<file path="config.mk">
export PLATFORM = asap7
export DESIGN_NAME = riscv_sim_harness_ctrl_flat
export DESIGN_NICKNAME = d
export VERILOG_FILES = /design/src/rtl/riscv_sim_harness_ctrl_pkg.sv /design/src/rtl/riscv_sim_harness_ctrl_if.sv /design/src/rtl/riscv_sim_harness_ctrl_sat_counter.sv /design/src/rtl/riscv_sim_harness_ctrl.sv /design/src/flat_wrapper.sv
export SDC_FILE = /design/constraint.sdc
export NUM_CORES = 1
export LEC_CHECK = 0
export ABC_AREA = 1
export BUFFER_PORTS_ARGS = -buffer_cell BUFx2_ASAP7_75t_R
export CORE_ASPECT_RATIO = 1.2
export CORE_UTILIZATION = 42
export CORNER = TC
export DETAILED_ROUTE_END_ITERATION = 6
export PLACE_DENSITY = 0.69
export SYNTH_ARGS = -nofsm -noshare
export SYNTH_HDL_FRONTEND = slang
export SYNTH_HIERARCHICAL = 1
export SYNTH_MINIMUM_KEEP_SIZE = 0
export SYNTH_SLANG_ARGS = --single-unit
</file>
<file path="constraint.sdc">
# times in ps, capacitances in fF
create_clock -name clk -period 408 [get_ports clk]
set_input_delay 61.2 -clock clk [delete_from_list [all_inputs] [get_ports clk]]
set_output_delay 61.2 -clock clk [all_outputs]
set_load 3 [all_outputs]
</file>
<file path="src/rtl/riscv_sim_harness_ctrl_pkg.sv">
// Shared encodings and constants for the RISC-V run controller.
package riscv_sim_harness_ctrl_pkg;

  typedef enum logic [2:0] {
    ST_HOLD    = 3'd0,
    ST_RUN     = 3'd1,
    ST_PASS    = 3'd2,
    ST_FAIL    = 3'd3,
    ST_LOOP    = 3'd4,
    ST_TIMEOUT = 3'd5
  } state_e;

  localparam logic [31:0] TOHOST_ADDR_DEF = 32'h0000_0FF0;
  localparam int unsigned PASS_VAL        = 1;

  // Any terminal state; the run has finished one way or another.
  function automatic logic is_done(input state_e s);
    return (s == ST_PASS) || (s == ST_FAIL) || (s == ST_LOOP) || (s == ST_TIMEOUT);
  endfunction

endpackage

</file>
<file path="src/rtl/riscv_sim_harness_ctrl_if.sv">
// Core-side retire and store bus observed by the run controller.
interface riscv_sim_harness_ctrl_if #(
  parameter int XLEN = 32
) ();
  logic            retire_valid;
  logic [XLEN-1:0] retire_pc;
  logic            dmem_we;
  logic [XLEN-1:0] dmem_addr;
  logic [XLEN-1:0] dmem_wdata;

  // The core drives the bus; the controller only watches it.
  modport master (output retire_valid, retire_pc, dmem_we, dmem_addr, dmem_wdata);
  modport slave  (input  retire_valid, retire_pc, dmem_we, dmem_addr, dmem_wdata);
endinterface

</file>
<file path="src/rtl/riscv_sim_harness_ctrl_sat_counter.sv">
// Saturating up-counter with synchronous reset and clear.
module riscv_sim_harness_ctrl_sat_counter #(
  parameter int W = 32
) (
  input  logic         clk,
  input  logic         rst,
  input  logic         clr_i,
  input  logic         inc_i,
  output logic [W-1:0] cnt_o
);
  logic [W-1:0] cnt_q;

  // Count up on inc, stick at all-ones instead of wrapping.
  always_ff @(posedge clk) begin
    if (rst || clr_i)               cnt_q <= '0;
    else if (inc_i && cnt_q != '1)  cnt_q <= cnt_q + 1'b1;
  end

  assign cnt_o = cnt_q;
endmodule

</file>
<file path="src/rtl/riscv_sim_harness_ctrl.sv">
// Run controller: holds the core in reset, runs it, and decides how the test ended.
module riscv_sim_harness_ctrl
  import riscv_sim_harness_ctrl_pkg::*;
#(
  parameter int              XLEN        = 32,
  parameter int              RST_CYCLES  = 2,
  parameter int              MAX_CYCLES  = 1000,
  parameter int              CNT_W       = 32,
  parameter logic [XLEN-1:0] TOHOST_ADDR = XLEN'(TOHOST_ADDR_DEF),
  parameter int              LOOP_N      = 4
) (
  input  logic                     clk,
  input  logic                     reset,
  riscv_sim_harness_ctrl_if.slave  bus,
  output logic                     core_reset,
  output logic                     running,
  output logic                     done,
  output logic                     pass,
  output logic                     fail,
  output logic                     timeout,
  output logic [XLEN-1:0]          fail_code,
  output logic [CNT_W-1:0]         cycle_count,
  output logic [CNT_W-1:0]         retire_count
);
  localparam int HW = $clog2(RST_CYCLES + 1);
  localparam int RW = $clog2(LOOP_N + 1);

  state_e          state_q, state_d;
  logic [HW-1:0]   hold_q;
  logic [XLEN-1:0] last_pc_q;
  logic [RW-1:0]   rpt_q;
  logic            pass_q, fail_q, timeout_q;
  logic [XLEN-1:0] fail_code_q;

  logic run, in_hold, tohost_hit, tohost_pass, same_pc, loop_hit, budget_hit;

  assign run         = (state_q == ST_RUN);
  assign in_hold     = (state_q == ST_HOLD);
  assign tohost_hit  = run && bus.dmem_we && (bus.dmem_addr == TOHOST_ADDR);
  assign tohost_pass = (bus.dmem_wdata == XLEN'(PASS_VAL));
  // rpt_q == 0 means nothing has retired yet, so last_pc_q is not meaningful.
  assign same_pc     = (rpt_q != '0) && (bus.retire_pc == last_pc_q);
  assign loop_hit    = run && bus.retire_valid && same_pc && (rpt_q == RW'(LOOP_N - 1));
  // This RUN cycle is the last one in the budget.
  assign budget_hit  = run && (cycle_count >= CNT_W'(MAX_CYCLES - 1));

  // State register.
  always_ff @(posedge clk) begin
    if (reset) state_q <= ST_HOLD;
    else       state_q <= state_d;
  end

  // Next-state: tohost beats self-loop beats timeout; done states are terminal.
  always_comb begin
    state_d = state_q;
    case (state_q)
      ST_HOLD: if (hold_q == HW'(RST_CYCLES - 1)) state_d = ST_RUN;
      ST_RUN: begin
        if (tohost_hit)      state_d = tohost_pass ? ST_PASS : ST_FAIL;
        else if (loop_hit)   state_d = ST_LOOP;
        else if (budget_hit) state_d = ST_TIMEOUT;
      end
      default: state_d = state_q;
    endcase
  end

  // Decoded outputs straight from the state register.
  always_comb begin
    core_reset = !run;
    running    = run;
    done       = is_done(state_q);
  end

  // Hold counter times the core reset pulse.
  always_ff @(posedge clk) begin
    if (reset)        hold_q <= '0;
    else if (in_hold) hold_q <= hold_q + 1'b1;
  end

  // Track the last retired PC and how many times in a row it retired.
  always_ff @(posedge clk) begin
    if (reset) begin
      last_pc_q <= '0;
      rpt_q     <= '0;
    end else if (run && bus.retire_valid) begin
      last_pc_q <= bus.retire_pc;
      rpt_q     <= same_pc ? rpt_q + 1'b1 : RW'(1);
    end
  end

  // Result flags latch on the RUN exit edge and then stay put.
  always_ff @(posedge clk) begin
    if (reset) begin
      pass_q      <= 1'b0;
      fail_q      <= 1'b0;
      timeout_q   <= 1'b0;
      fail_code_q <= '0;
    end else if (run) begin
      pass_q      <= (state_d == ST_PASS);
      fail_q      <= (state_d == ST_FAIL);
      timeout_q   <= (state_d == ST_TIMEOUT);
      fail_code_q <= (state_d == ST_FAIL) ? (bus.dmem_wdata >> 1) : '0;
    end
  end

  assign pass      = pass_q;
  assign fail      = fail_q;
  assign timeout   = timeout_q;
  assign fail_code = fail_code_q;

  riscv_sim_harness_ctrl_sat_counter #(.W(CNT_W)) u_cyc_cnt (
    .clk   (clk),
    .rst   (reset),
    .clr_i (in_hold),
    .inc_i (run),
    .cnt_o (cycle_count)
  );

  riscv_sim_harness_ctrl_sat_counter #(.W(CNT_W)) u_ret_cnt (
    .clk   (clk),
    .rst   (reset),
    .clr_i (in_hold),
    .inc_i (run && bus.retire_valid),
    .cnt_o (retire_count)
  );
endmodule

</file>
<file path="src/flat_wrapper.sv">
// flat-port wrapper written by rule: the top's interface ports become plain ports
module riscv_sim_harness_ctrl_flat import riscv_sim_harness_ctrl_pkg::*;
#(
  parameter int              XLEN        = 32,
  parameter int              RST_CYCLES  = 2,
  parameter int              MAX_CYCLES  = 1000,
  parameter int              CNT_W       = 32,
  parameter logic [XLEN-1:0] TOHOST_ADDR = XLEN'(TOHOST_ADDR_DEF),
  parameter int              LOOP_N      = 4
)
  (clk, reset, core_reset, running, done, pass, fail, timeout, fail_code, cycle_count, retire_count, bus_retire_valid, bus_retire_pc, bus_dmem_we, bus_dmem_addr, bus_dmem_wdata);
  riscv_sim_harness_ctrl_if #(.XLEN(XLEN)) bus_i ();
  input  logic clk;
  input  logic reset;
  output logic core_reset;
  output logic running;
  output logic done;
  output logic pass;
  output logic fail;
  output logic timeout;
  output logic [XLEN-1:0] fail_code;
  output logic [CNT_W-1:0] cycle_count;
  output logic [CNT_W-1:0] retire_count;
  input wire logic [$bits(bus_i.retire_valid)-1:0] bus_retire_valid;
  input wire logic [$bits(bus_i.retire_pc)-1:0] bus_retire_pc;
  input wire logic [$bits(bus_i.dmem_we)-1:0] bus_dmem_we;
  input wire logic [$bits(bus_i.dmem_addr)-1:0] bus_dmem_addr;
  input wire logic [$bits(bus_i.dmem_wdata)-1:0] bus_dmem_wdata;
  assign bus_i.retire_valid = bus_retire_valid;
  assign bus_i.retire_pc = bus_retire_pc;
  assign bus_i.dmem_we = bus_dmem_we;
  assign bus_i.dmem_addr = bus_dmem_addr;
  assign bus_i.dmem_wdata = bus_dmem_wdata;
  riscv_sim_harness_ctrl #(.XLEN(XLEN), .RST_CYCLES(RST_CYCLES), .MAX_CYCLES(MAX_CYCLES), .CNT_W(CNT_W), .TOHOST_ADDR(TOHOST_ADDR), .LOOP_N(LOOP_N)) u_core (.clk(clk), .reset(reset), .bus(bus_i), .core_reset(core_reset), .running(running), .done(done), .pass(pass), .fail(fail), .timeout(timeout), .fail_code(fail_code), .cycle_count(cycle_count), .retire_count(retire_count));
endmodule
</file>
== Word level (Yosys, flattened, before mapping) ==
Cells that the tools add are included.
Cells by class
  add/subtract/negate cells: 4
  order comparisons: 1
  equal/unequal tests: 15
  mux-type cells: 8
  reductions and logical operators: 16
Operators by type and width (count)
  32-bit by 1-bit adder with 32-bit output (second input constant): 2
  32-bit != test (second input constant): 2
  32-bit by 1-bit == test with 1-bit output (second input constant): 1
  32-bit by 12-bit == test with 1-bit output (second input constant): 1
  32-bit == test: 1
  32-bit by 10-bit >= comparator with 1-bit output (second input constant): 1
  31-bit 2-to-1 mux: 1
  3-bit by 2-bit == test with 1-bit output (second input constant): 5
  3-bit 2-to-1 mux: 5
  3-bit == test (second input constant): 3
  1-bit logical AND: 9
  3-bit case mux with 2 select lines: 1
  1-bit logical OR: 4
  3-bit by 1-bit adder with 3-bit output (second input constant): 1
  3-bit by 1-bit == test with 1-bit output (second input constant): 1
  3-bit logical NOT: 1
  3-bit nonzero test: 1
  2-bit by 1-bit adder with 2-bit output (second input constant): 1
  2-bit by 1-bit == test with 1-bit output (second input constant): 1
  1-bit logical NOT: 1
  1-bit 2-to-1 mux: 1
Storage, ports and cells
  register bits after elaboration: 139
  input bits: 100
  output and inout bits: 102
  logic and storage cells: 54

== Longest topological paths before layout ==
Gate-level depths: netlist of the first run.
  depth after elaboration: 9
  depth in mapped cells: 11
  depth with buffers taken out: 9

== Cells and area by module ==
Netlist of the first run, hierarchy kept.
By module, submodules not included
  riscv_sim_harness_ctrl_sat_counter: instances 2, cells an instance 342, area each 38.185 µm², seq. area each 9.331 µm²
  riscv_sim_harness_ctrl: instances 1, cells an instance 432, area each 56.512 µm², seq. area each 21.578 µm²

== Worst setup path after synthesis of the first run ==
OpenSTA, ideal clock, no wires.
  kind: reg-to-reg
  start: register u_core.state_q[0]
  end: register u_core.u_cyc_cnt.cnt_q[19], in the netlist u_core/u_cyc_cnt/cnt_o[19]
  arrival: 330.6 ps
  data required time: 387.5 ps
  slack: 56.9 ps
  cell stages (with the launch flop): 12
  path buffers: 2
  cell sequence: DFFHQNx1 INVx1 AND3x2 BUFx2 BUFx2 INVx1 NOR2x1 NAND2x1 NOR2x1 INVx1 OA21x2 NOR2x1
On the way
  cells in the longest elaborated chain, start to end: 2
  elaborated cells between the ends (all ways): 4
  those cells by class: eq/ne (1); reduce/logical (3)
RTL lines
  start, declared: RTL line riscv_sim_harness_ctrl.sv:28  | state_e state_q, state_d;
  start signal, assigned: RTL line riscv_sim_harness_ctrl.sv:50  | else state_q <= state_d;
  3-bit by 1-bit == test with 1-bit output: RTL line riscv_sim_harness_ctrl.sv:37  | assign run = (state_q == ST_RUN);
  via running: RTL line flat_wrapper.sv:16  | output logic running;
  1-bit logical AND: RTL line riscv_sim_harness_ctrl_sat_counter.sv:16  | else if (inc_i && cnt_q != '1) cnt_q <= cnt_q + 1'b1;
  end signal, assigned: RTL line riscv_sim_harness_ctrl_sat_counter.sv:16
  end, declared: RTL line riscv_sim_harness_ctrl_sat_counter.sv:11  | logic [W-1:0] cnt_q;
The timed path passes the listed nets, and every way through them passes these cells.
A chain may end at the register's enable or synchronous reset.

== Worst setup path in the final report of the first run ==
  start: register u_core.state_q[0]
  end: output core_reset
On the way
  cells in the longest elaborated chain, start to end: 2
RTL lines
  3-bit by 1-bit == test with 1-bit output: RTL line riscv_sim_harness_ctrl.sv:37
  1-bit logical NOT: RTL line riscv_sim_harness_ctrl.sv:69  | core_reset = !run;
  end, declared: RTL line flat_wrapper.sv:15  | output logic core_reset;
Every way passes these cells.

==> run metrics, run 1 <==
Root Buffer=BUFx4; WS Path Type=register to output pin; Rel. slew slack=approximately 43%; postcts setup bufs=0; Iter 0 DRT Violations=~130; CTS sink cnt=roughly 140; Synth async-reset ratio=0%; Final Setup Violations=0; Netlist cell types=30; Clock Latency Late Sink=86 ps; num rows=71; Slew @ Worst Pin=183 ps; synth warn=35; fin area=158 um^2; final count of hold timing violations=0; Max Freq=roughly 2800 MHz; Vias per Instance=6.61; Core ar.=between 300 and 400 um^2; Die Area=around 400 um^2; share of layout cells above drive strength 1=33.6%; initial core utilization=a little over two fifths; max-slew violation count=0; post-route ant nets=0; Pre-antenna DRT Iters=4; fin crit share=between 80% and 90%; Port Buf Inserts=200; syn avg cell area=roughly 0.12 um^2; Synth Cell Area=133 um^2; first-pass GRT wire length=4800 um; placed cell areas=149 um^2; post-synthesis register bit count=138; crit start category=register; PostCTS Resize Cnt=0; CTS Buffer Depth=2; # IOs=202; status=finished, final reports clean; synth-to-layout area growth=19.0%; WL final=3030 um; final global-route overflow total=0; Min-Delay Path Class=input pin to register; layout net count=between 1k and 1.5k; via count=slightly below 10k; RSZ-0062 raised after global routing=no; # hold bufs at CTS=31; vias in the first global route=about 9.8k; Setup crit end kind=output pin; Setup Skew=approximately 6 ps; Critical Path AT=292 ps; Lkg Pwr=0.140 uW; Main synth FF type=DFFHQNx1; H-tree Lvls=4; TritonCTS Buffers=17; Worst-path clk slew=17 ps; Power Density=6760 nW/um^2; ant diodes=0; CP max FO=19; chip width=18.2 um; GRT Total Usage=9.48%; register area share after synthesis=30.3%; setup_tns=0 ps; Mapped Cells=1116; TritonCTS clock tree=done; Fill cells=1643; Die Y=21.5 um; Critical Path RT=347 ps; Wirelength per Cell=~2.0 um; Max VDD drop=between 2000 and 3000 uV; GPL Wtd Cong=between 0.5 and 0.6; Detailed Place HPWL=around 2400 um; Final Critical Period=353 ps; drt drc=0; Syn Nets=1216; max-cap violation count=0; pin count of the biggest net entering global routing=33
-- report_power, final --
part | leakage (uW) | internal [uW] | switching, uW
Combinational | 0.0996 | 70.6 | 80.1
Clock | 0.00958 | 306 | 183
Sequential | 0.0303 | 420 | 8.62
-- worst max-delay path, cell delays in order, from the launching register on --
cell and delay (ps):
DFFHQNx1 61, INVx1 21, AND3x2 38, BUFx3 43
INVx1 15, BUFx2 26
-- registers in the layout, summed over array words and instances, names as in the netlist --
| signal | cells |
|---|---|
| u_core/fail_code | 31 |
| u_core/timeout | 1 |
| u_core/rpt_q | 3 |
| u_core/pass | 1 |
| u_core/last_pc_q | 32 |
| u_core/state_q | 3 |
| u_core/u_ret_cnt/cnt_o | 32 |
| u_core/fail | 1 |
| u_core/hold_q | 2 |
| u_core/u_cyc_cnt/cnt_o | 32 |
-- cell type report --
type | count | area (um^2) | share of cell area [%]
flip-flops and latches | 138 | 40.2 | 25.4
repair buffers | 252 | 18.9 | 12.0
multi-input cells | 780 | 81.5 | 51.5
tie cells | 1 | 0.0437 | 0.0277
clock buffers | 25 | 5.72 | 3.61
inverters | 156 | 6.88 | 4.35
clock inverters | 7 | 0.700 | 0.443
well taps | 142 | 4.14 | 2.62
-- per-stage QoR --
step                setup slack, ps  total power [uW]  util [%]  instances  hold WS, ps
finish                         54.7              1070      50.9       1501         9.29
floorplan                      56.9               555         -       1116         50.8
global placement               70.9               587      48.1       1438         52.1
detailed placement             66.1               588      48.1       1438         52.4
CTS                            50.6              1070      50.9       1501         5.58
global route                   36.4              1090      50.9       1501         3.55
-- kinds of logic after synthesis --
logic type             share of synthesized area [%]
other                                         0.0329
AND/OR/NAND/NOR                                 36.7
AO/OA/AOI/OAI                                   19.7
buffers and inverters                           8.34
flip-flops                                      30.3
XOR/XNOR                                        4.95
-- Yosys cell counts, types with 4 or more instances --
master	number	share of area, %
NAND2x1	188	12
NOR2x1	160	11
INVx1	153	5.0
DFFHQNx1	138	30
OAI21x1	70	6.1
AOI21x1	57	5.0
XOR2x2	41	4.9
AND2x2	40	2.6
OA211x2	32	2.8
AND3x1	26	1.7
AO21x1	26	1.7
OAI22x1	24	2.6
BUFx2	21	1.2
OA21x2	18	1.4
OR4x1	17	1.3
NOR3x1	15	1.8
NAND2x2	13	1.4
OR3x1	13	0.86
BUFx3	12	0.79
NAND3x1	12	1.4
NOR2x2	11	1.2
AND3x2	7	0.54
BUFx12f	4	0.79
BUFx6f	4	0.44
-- layer usage --
metal / up-vias / routed length (um) / part of all wire [%] / GRT usage (%)
M1: 4020 / - / - / -
M2: 5308 / 1180 / 39 / 21.0
M3: 506 / 1490 / 49 / 19.3
M4: 90 / 281 / 9.3 / 3.70
M5: 0 / 81 / 2.7 / 2.24
M6: 0 / 0 / 0 / 0
M7: - / 0 / 0 / 0
-- path summary, 6_finish.rpt --
check / slack [ps] / start / endpoint / cells after the start
setup / recovery: 55 / u_core/state_q[0] / core_reset / 5
hold / removal: 9 / bus_retire_pc[25] / u_core/last_pc_q[25] / 2
setup reg to reg: 56 / u_core/u_ret_cnt/cnt_o[8] / u_core/u_ret_cnt/cnt_o[28] / 8
hold reg to reg: 52 / u_core/fail / u_core/fail / 1
-- cell usage in the layout, fill, tap and decap left out, types with 4 or more instances in the layout --
| cell | instances |
|---|---|
| AND2x2 | 40 |
| AND3x1 | 26 |
| AND3x2 | 7 |
| AO21x1 | 26 |
| AOI21x1 | 57 |
| BUFx10 | 18 |
| BUFx2 | 232 |
| BUFx24 | 4 |
| BUFx3 | 17 |
| BUFx6f | 4 |
| DFFHQNx1 | 138 |
| INVx1 | 152 |
| INVx2 | 4 |
| NAND2x1 | 188 |
| NAND2x2 | 13 |
| NAND3x1 | 12 |
| NOR2x1 | 160 |
| NOR2x2 | 11 |
| NOR3x1 | 15 |
| OA211x2 | 32 |
| OA21x2 | 18 |
| OAI21x1 | 70 |
| OAI22x1 | 24 |
| OR3x1 | 13 |
| OR4x1 | 17 |
| XOR2x2 | 41 |
(Power assumes the default switching activity.)
==> run 2: changes to the inputs <==
- PLACE_DENSITY: 0.69 -> 0.7
- SYNTH_HIERARCHICAL: 1 -> not set
- SYNTH_MINIMUM_KEEP_SIZE: 0 -> not set
- clock period: 408 -> 410 ps (I/O delays scaled with it)
==> run 2 against run 1 <==
Compared with the run above:
- power decreased by 4.5%
- setup slack got worse by 24 ps
- count of clock-buffer cells in the layout decreased by 2
- die area decreased by 14%
- combinational power decreased by 3%
- non-clock buffer count increased by 6
- synthesized cell count decreased by 16%
- sequential share of layout area increased by 3.6 points
- via count decreased by 14%
- largest cell class unchanged
==> run metrics, run 2 <==
status=finished, final reports clean; chip width=17.0 um (-7.0%); Clock Latency Late Sink=86 ps (about the same); slowest cell delay on critical path=68 ps (+7 ps); final std cells w/o fill=1316 (-12%); leading area contributor after synthesis=DFFHQNx1; Main synth FF type=DFFHQNx1; layout net count=1271 (-12%); Detailed Place HPWL=1770 um (-26%); Core ar.=266 um^2 (-14%); ant diodes=0 (unchanged); commonest non-fill, non-tap cell in the layout=BUFx2; synth cell count leaders=INVx1, DFFHQNx1, NAND2x1; TritonCTS Buffers=17 (unchanged); RSZ-0062 raised after global routing=no; clock power share=43.5% (-2.3 points); Sw Pwr=266 uW (-2.0%); Max VDD drop=2970 uV (+2.7%); most frequent cell after synthesis=INVx1; Setup crit end kind=register; Lkg Pwr=0.127 uW (-8.9%); Max Freq=around 2600 MHz; syn avg cell area=0.121 um^2 (+1.6%); CTS sink cnt=138 (unchanged); first-pass GRT wire length=3840 um (-20%); Power Density=7370 nW/um^2 (+9.1%); area share of the largest cell type after synthesis=35.7% (+5.4 points); top cells by area, synth=DFFHQNx1, NAND2x1, AOI21x1; Comb power frac=14.4% (+0.3 points); Syn Nets=1032 (-15%); vias in the first global route=8384 (-14%); fin crit share=92.4%; Synth Cell Area=113 um^2 (-15%); Critical Path AT=449 ps (+157 ps); Pre-antenna DRT Iters=4 (unchanged); synth warn=1 (-97%); H-tree Lvls=4 (unchanged); sequential fraction of design power=42.1% (+2.0 points); initial core utilization=42.5% (-0.33 points); Fill cells=1447 (-12%); synth-to-layout area growth=22.8%; max-cap violation count=0 (unchanged); sequential cell area=40.2 um^2 (unchanged); crit start category=register; Final Critical Period=around 380 ps; CP max FO=13 (-6); GRT Total Usage=8.54% (-0.94 points); CP cell instances=NOR2x2, NAND2x2, NOR2x2, AND3x4, NAND2x2, NOR2x2, NAND2x1, OAI21x1, BUFx3, NOR2x1, NAND2x1, NAND2x1, AOI21x1; Final Setup Violations=0 (unchanged); Min-Delay Path Class=input pin to register; Die Area=338 um^2 (-14%); Root Buffer=BUFx4; Synth async-reset ratio=0% (unchanged); switching share of power=26.1% (+0.64 points); footprint of the multi-input gates=62.3 um^2 (-24%); Slew @ Worst Pin=163 ps (-19.1 ps); WS Path Type=register to register; Port Buf Inserts=200 (unchanged); share of layout cells above drive strength 1=35.8% (+2.2 points); post-synthesis register bit count=138 (unchanged); Iter 0 DRT Violations=168 (+31%); max-slew violation count=0 (unchanged); GPL Wtd Cong=0.555 (-5.7%); CTS Buffer Depth=2 (unchanged); WL final=2380 um (-21%); pin count of the biggest net entering global routing=64 (+94%); TritonCTS clock tree=done; Netlist cell types=36 (+20%); final global-route overflow total=0 (unchanged); Critical Path RT=480 ps (+134 ps); num rows=66 (-7.0%); post-route ant nets=0 (unchanged); Setup Skew=5.85 ps (-0.125 ps); Wirelength per Cell=1.81 um (-10%); worst r2r path cells=13 (+5); Rel. slew slack=48.9% (+6.0 points); Mapped Cells=932 (-16%); Vias per Instance=6.51 (-1.5%); # IOs=202 (unchanged); Crit-path slowest cell=DFFHQNx1; drt drc=0 (unchanged); Die Y=20.0 um (-7.1%); register area share after synthesis=35.7% (+5.4 points); commonest cells after routing, fill and taps aside=BUFx2, INVx1, DFFHQNx1, NAND2x1, NOR2x1; placed insts=1241 (-14%); Pint=754 uW (-5.3%); Hold Path Stages=3 (+1); via count=8570 (-14%); setup_tns=0 ps (unchanged); final count of hold timing violations=0 (unchanged); PostCTS Resize Cnt=0 (unchanged); Worst-path clk slew=17 ps (about the same)
-- run 2: cell types whose count changed after synthesis, sizes merged, moves of 7 or more --
cell   previous run  this run
XOR2             41        19
AOI22             0        11
AND5              0         7
OA21             18        42
AND4              3        23
OAI22            24         0
OA211            32        19
OAI21            70        25
XNOR2             0         8
AND2             42        29
AO21             26        45
AOI21            57        68
NOR2            171        75
NAND2           201       126
-- run 2: area by class of cell --
| cell class | instances | area share [%] |
|---|---|---|
| inverters | 160 | 5.16 |
| well taps | 132 | 2.78 |
| tie cells | 1 | 0.0316 |
| repair buffers | 258 | 13.8 |
| multi-input cells | 595 | 44.9 |
| clock buffers | 23 | 3.60 |
| flip-flops and latches | 138 | 29.0 |
| clock inverters | 9 | 0.621 |
-- run 2: layer usage --
layer	part of all wire [%]	global-route usage, %	up-vias	wire length, um
M6	0	0	0	0
M3	48	16.9	418	1140
M2	38	18.6	4514	909
M5	5.4	3.41	0	128
M1	-	-	3515	-
M4	8.5	2.83	123	203
M7	0	0	-	0
-- run 2: worst max-delay path: cells and delay by family, from the launching register on --
family	cells	cell delay, ps
AOI/OAI and AO/OA	2	40
buffers and inverters	1	41
DFF	1	68
and+or+nand+nor	10	210
-- run 2: what timing repair did --
| item | 4_1_cts | 5_1_grt |
|---|---|---|
| hold buffers | 26 | 17 |
| hold endpoints to repair | 26 | 17 |
| setup buffers | 0 | 0 |
-- run 2: cells by family (layout without fill, tap and decap cells) --
kind of cell              after synthesis  after routing  share of synthesized area [%]
AOI/OAI and AO/OA                     217            217                           21.3
other                                   1              1                         0.0388
buffers and inverters                 198            450                           9.08
xor gates and xnor gates               27             27                           3.84
and+or+nand+nor                       351            351                           30.1
DFF                                   138            138                           35.7
-- run 2: path summary, 6_finish.rpt --
| check | start | slack, ps | endpoint |
|---|---|---|---|
| worst max-delay path | u_core.u_cyc_cnt.cnt_o[1] | 31 | u_core.u_cyc_cnt.cnt_o[8] |
| worst min-delay path | bus_retire_pc[1] | 7 | u_core.last_pc_q[1] |
| worst max register to register | u_core.u_cyc_cnt.cnt_o[1] | 31 | u_core.u_cyc_cnt.cnt_o[8] |
| worst min register to register | u_core.u_ret_cnt.cnt_o[26] | 53 | u_core.u_ret_cnt.cnt_o[26] |
-- run 2: power groups by stage --
stage / Sequential [uW] / Clock, uW / Combinational, uW
3_3_place_gp: 443 / 0 / 140
5_1_grt: 429 / 463 / 155
3_5_place_dp: 443 / 0 / 140
4_1_cts: 430 / 449 / 145
2_1_floorplan: 442 / 0 / 110
6_report: 429 / 444 / 147
-- run 2: per-stage QoR --
stage	util, %	cell area (um^2)	worst slack [ps]	hold slack [ps]	power, uW
floorplan	-	113	52.6	51.4	552
global placement	48.8	130	37.4	53.2	582
detailed placement	48.8	130	34.2	53.2	583
CTS	51.7	137	34.4	0.0818	1020
global route	52.2	139	16.2	0.572	1050
finish	52.2	139	31.0	6.58	1020
==> run 3: changes to the inputs <==
--- a/config.mk
+++ b/config.mk
@@ -12,4 +12,5 @@
 export CORNER = TC
 export DETAILED_ROUTE_END_ITERATION = 6
+export HOLD_SLACK_MARGIN = 6.0
 export PLACE_DENSITY = 0.7
 export SYNTH_ARGS = -nofsm -noshare
==> constraint.sdc (replaced) <==
# times in ps, capacitances in fF
create_clock -name clk -period 410 [get_ports clk]
set_input_delay 20.5 -clock clk [delete_from_list [all_inputs] [get_ports clk]]
set_output_delay 20.5 -clock clk [all_outputs]
set_load 3 [all_outputs]
==> run 3 against run 2 <==
Compared with the run above:
- count of clock-buffer cells in the layout is 1 higher
- core utilization is 4.4 points higher
- largest cell class unchanged
- die area stayed put
- non-clock buffer count is 154 higher
- final area is 8.4% higher
- flip-flop and latch count stayed put
- via count is 8.7% higher
- clock power is 4% higher
- register-to-register slack worse by 12 ps
- power is 4.0% higher
- clock skew hardly changed
==> run metrics, run 3 (same netlist as run 2, synthesis figures left out) <==
status=finished, final reports clean; GRT Total Usage=9.29% (+0.75 points); Detailed Place HPWL=1790 um (+1.3%); pin count of the biggest net entering global routing=39 (-39%); H-tree Lvls=4 (unchanged); Max Freq=2560 MHz (-3.1%); Critical Path RT=482 ps (+2 ps); most frequent CP cell=NAND2x1; first-pass GRT wire length=4170 um (+8.7%); Die Area=338 um^2 (unchanged); layout net count=1425 (+12%); WS Path Type=register to register; CP cell instances=INVx2, AND3x2, AND4x1, BUFx2, NAND2x1, NAND2x1, NAND2x1, AOI21x1, BUFx6f, NAND2x1, BUFx2, AOI21x1, BUFx2; setup_tns=0 ps (unchanged); fin crit share=95.4% (+2.9 points); slowest cell delay on critical path=67 ps (about the same); Placement Setup Slack=32.4 ps (-1.72 ps); vias in the first global route=9037 (+7.8%); initial core utilization=42.5% (unchanged); RSZ-0062 raised after global routing=no; Power Density=7070 nW/um^2 (-4.1%); placed insts=1240 (-0.081%); chip width=17.0 um (unchanged); Critical Path AT=463 ps (+14 ps); R2R setup slack=19 ps (-12 ps); GPL Wtd Cong=0.555 (+0.11%); Rel. slew slack=33.3% (-16 points); crit start category=register; hold slack final=11.1 ps (+4.53 ps); footprint of the multi-input gates=62.3 um^2 (about the same); Wirelength per Cell=1.75 um (-3.3%); Final Setup Violations=0 (unchanged); CP max FO=32 (+19); WL final=2580 um (+8.0%); Final Critical Period=391 ps (+12.1 ps); Port Buf Inserts=200 (unchanged); Iter 0 DRT Violations=179 (+6.5%); # IOs=202 (unchanged); Die Y=20.0 um (unchanged); Util after Layout=56.5% (+4.4 points); ant diodes=0 (unchanged); Max VDD drop=2430 uV (-18%); Clock Latency Late Sink=86 ps (about the same); postcts setup bufs=0 (unchanged); sequential cell area=40.2 um^2 (unchanged); post-route ant nets=0 (unchanged); commonest non-fill, non-tap cell in the layout=BUFx2; TritonCTS clock tree=done; Worst-path clk slew=16 ps (about the same); synth-to-layout area growth=33.2%; Min-Delay Path Class=input pin to register; TritonCTS Buffers=17 (unchanged); CTS Buffer Depth=2 (unchanged); Root Buffer=BUFx4; Hold Path Stages=6 (+3); num rows=66 (unchanged); CTS sink cnt=138 (unchanged); Lkg Pwr=0.142 uW (+12%); Setup Skew=5.81 ps (-0.0308 ps); final global-route overflow total=0 (unchanged); drt drc=0 (unchanged); share of layout cells above drive strength 1=43.3% (+7.5 points); Fill cells=1286 (-11%); Pre-antenna DRT Iters=4 (unchanged); Slew @ Worst Pin=213 ps (+49.9 ps); final std cells w/o fill=1470 (+12%); Core ar.=266 um^2 (unchanged); Vias per Instance=6.34 (-2.7%); Crit-path slowest cell=DFFHQNx1; final count of hold timing violations=0 (unchanged); max-slew violation count=0 (unchanged); worst r2r path cells=13 (unchanged); via count=9318 (+8.7%); commonest cells after routing, fill and taps aside=BUFx2, INVx1, DFFHQNx1, NAND2x1, NOR2x1; Setup crit end kind=register; final worst slack=18.9 ps (-12.1 ps); max-cap violation count=0 (unchanged)
-- run 3: changes by cell type in the layout (fill, tap and decap cells not counted), sizes merged --
cell     delta
INV         -2
CKINVDC     +1
BUF       +155
-- run 3: where the power goes --
part	switching, uW	internal (uW)
clock	177	283
sequential	10.1	419
combinational	85.2	86.0
total	273	788
-- run 3: metrics by stage --
step / area (um^2) / power (uW)
2_1_floorplan: 113 / 552
3_3_place_gp: 129 / 582
3_5_place_dp: 129 / 583
4_1_cts: 150 / 1060
5_1_grt: 150 / 1090
6_report: 150 / 1060
-- run 3: cell type report --
type,instances,share of cell area [%]
clock buffer,24,3.54
clock inverter,8,0.641
inverter,160,4.76
multi-input combinational,595,41.5
sequential,138,26.8
tap,132,2.56
tie,1,0.0291
timing repair buffer,412,20.2
-- run 3: timing repair --
action	CTS	global route
hold buffers	196	2
endpoints found under the hold margin	65	2
endpoints found under the setup margin	0	3
gates resized for setup	0	1
-- run 3: worst paths after layout --
kind | start | end
hold / removal | bus_dmem_wdata[25] | u_core.fail_code[24]
setup / recovery | u_core.state_q[0] | u_core.fail_code[3]
setup reg to reg | u_core.state_q[0] | u_core.fail_code[3]
hold reg to reg | u_core.u_ret_cnt.cnt_o[26] | u_core.u_ret_cnt.cnt_o[26]
-- run 3: per-layer routing --
metal / wire [um] / global-route usage, %
M2: 936 / 19.6
M3: 1270 / 19.0
M4: 243 / 3.08
M5: 125 / 3.50
M6: 0 / 0
M7: 0 / 0
-- run 3: worst max-delay path: cells and delay by family (launching register included) --
| kind | cells | cell delay (ps) |
|---|---|---|
| AOI/OAI and AO/OA | 2 | 27 |
| buffers and inverters | 5 | 125 |
| DFF | 1 | 67 |
| and+or+nand+nor | 6 | 149 |
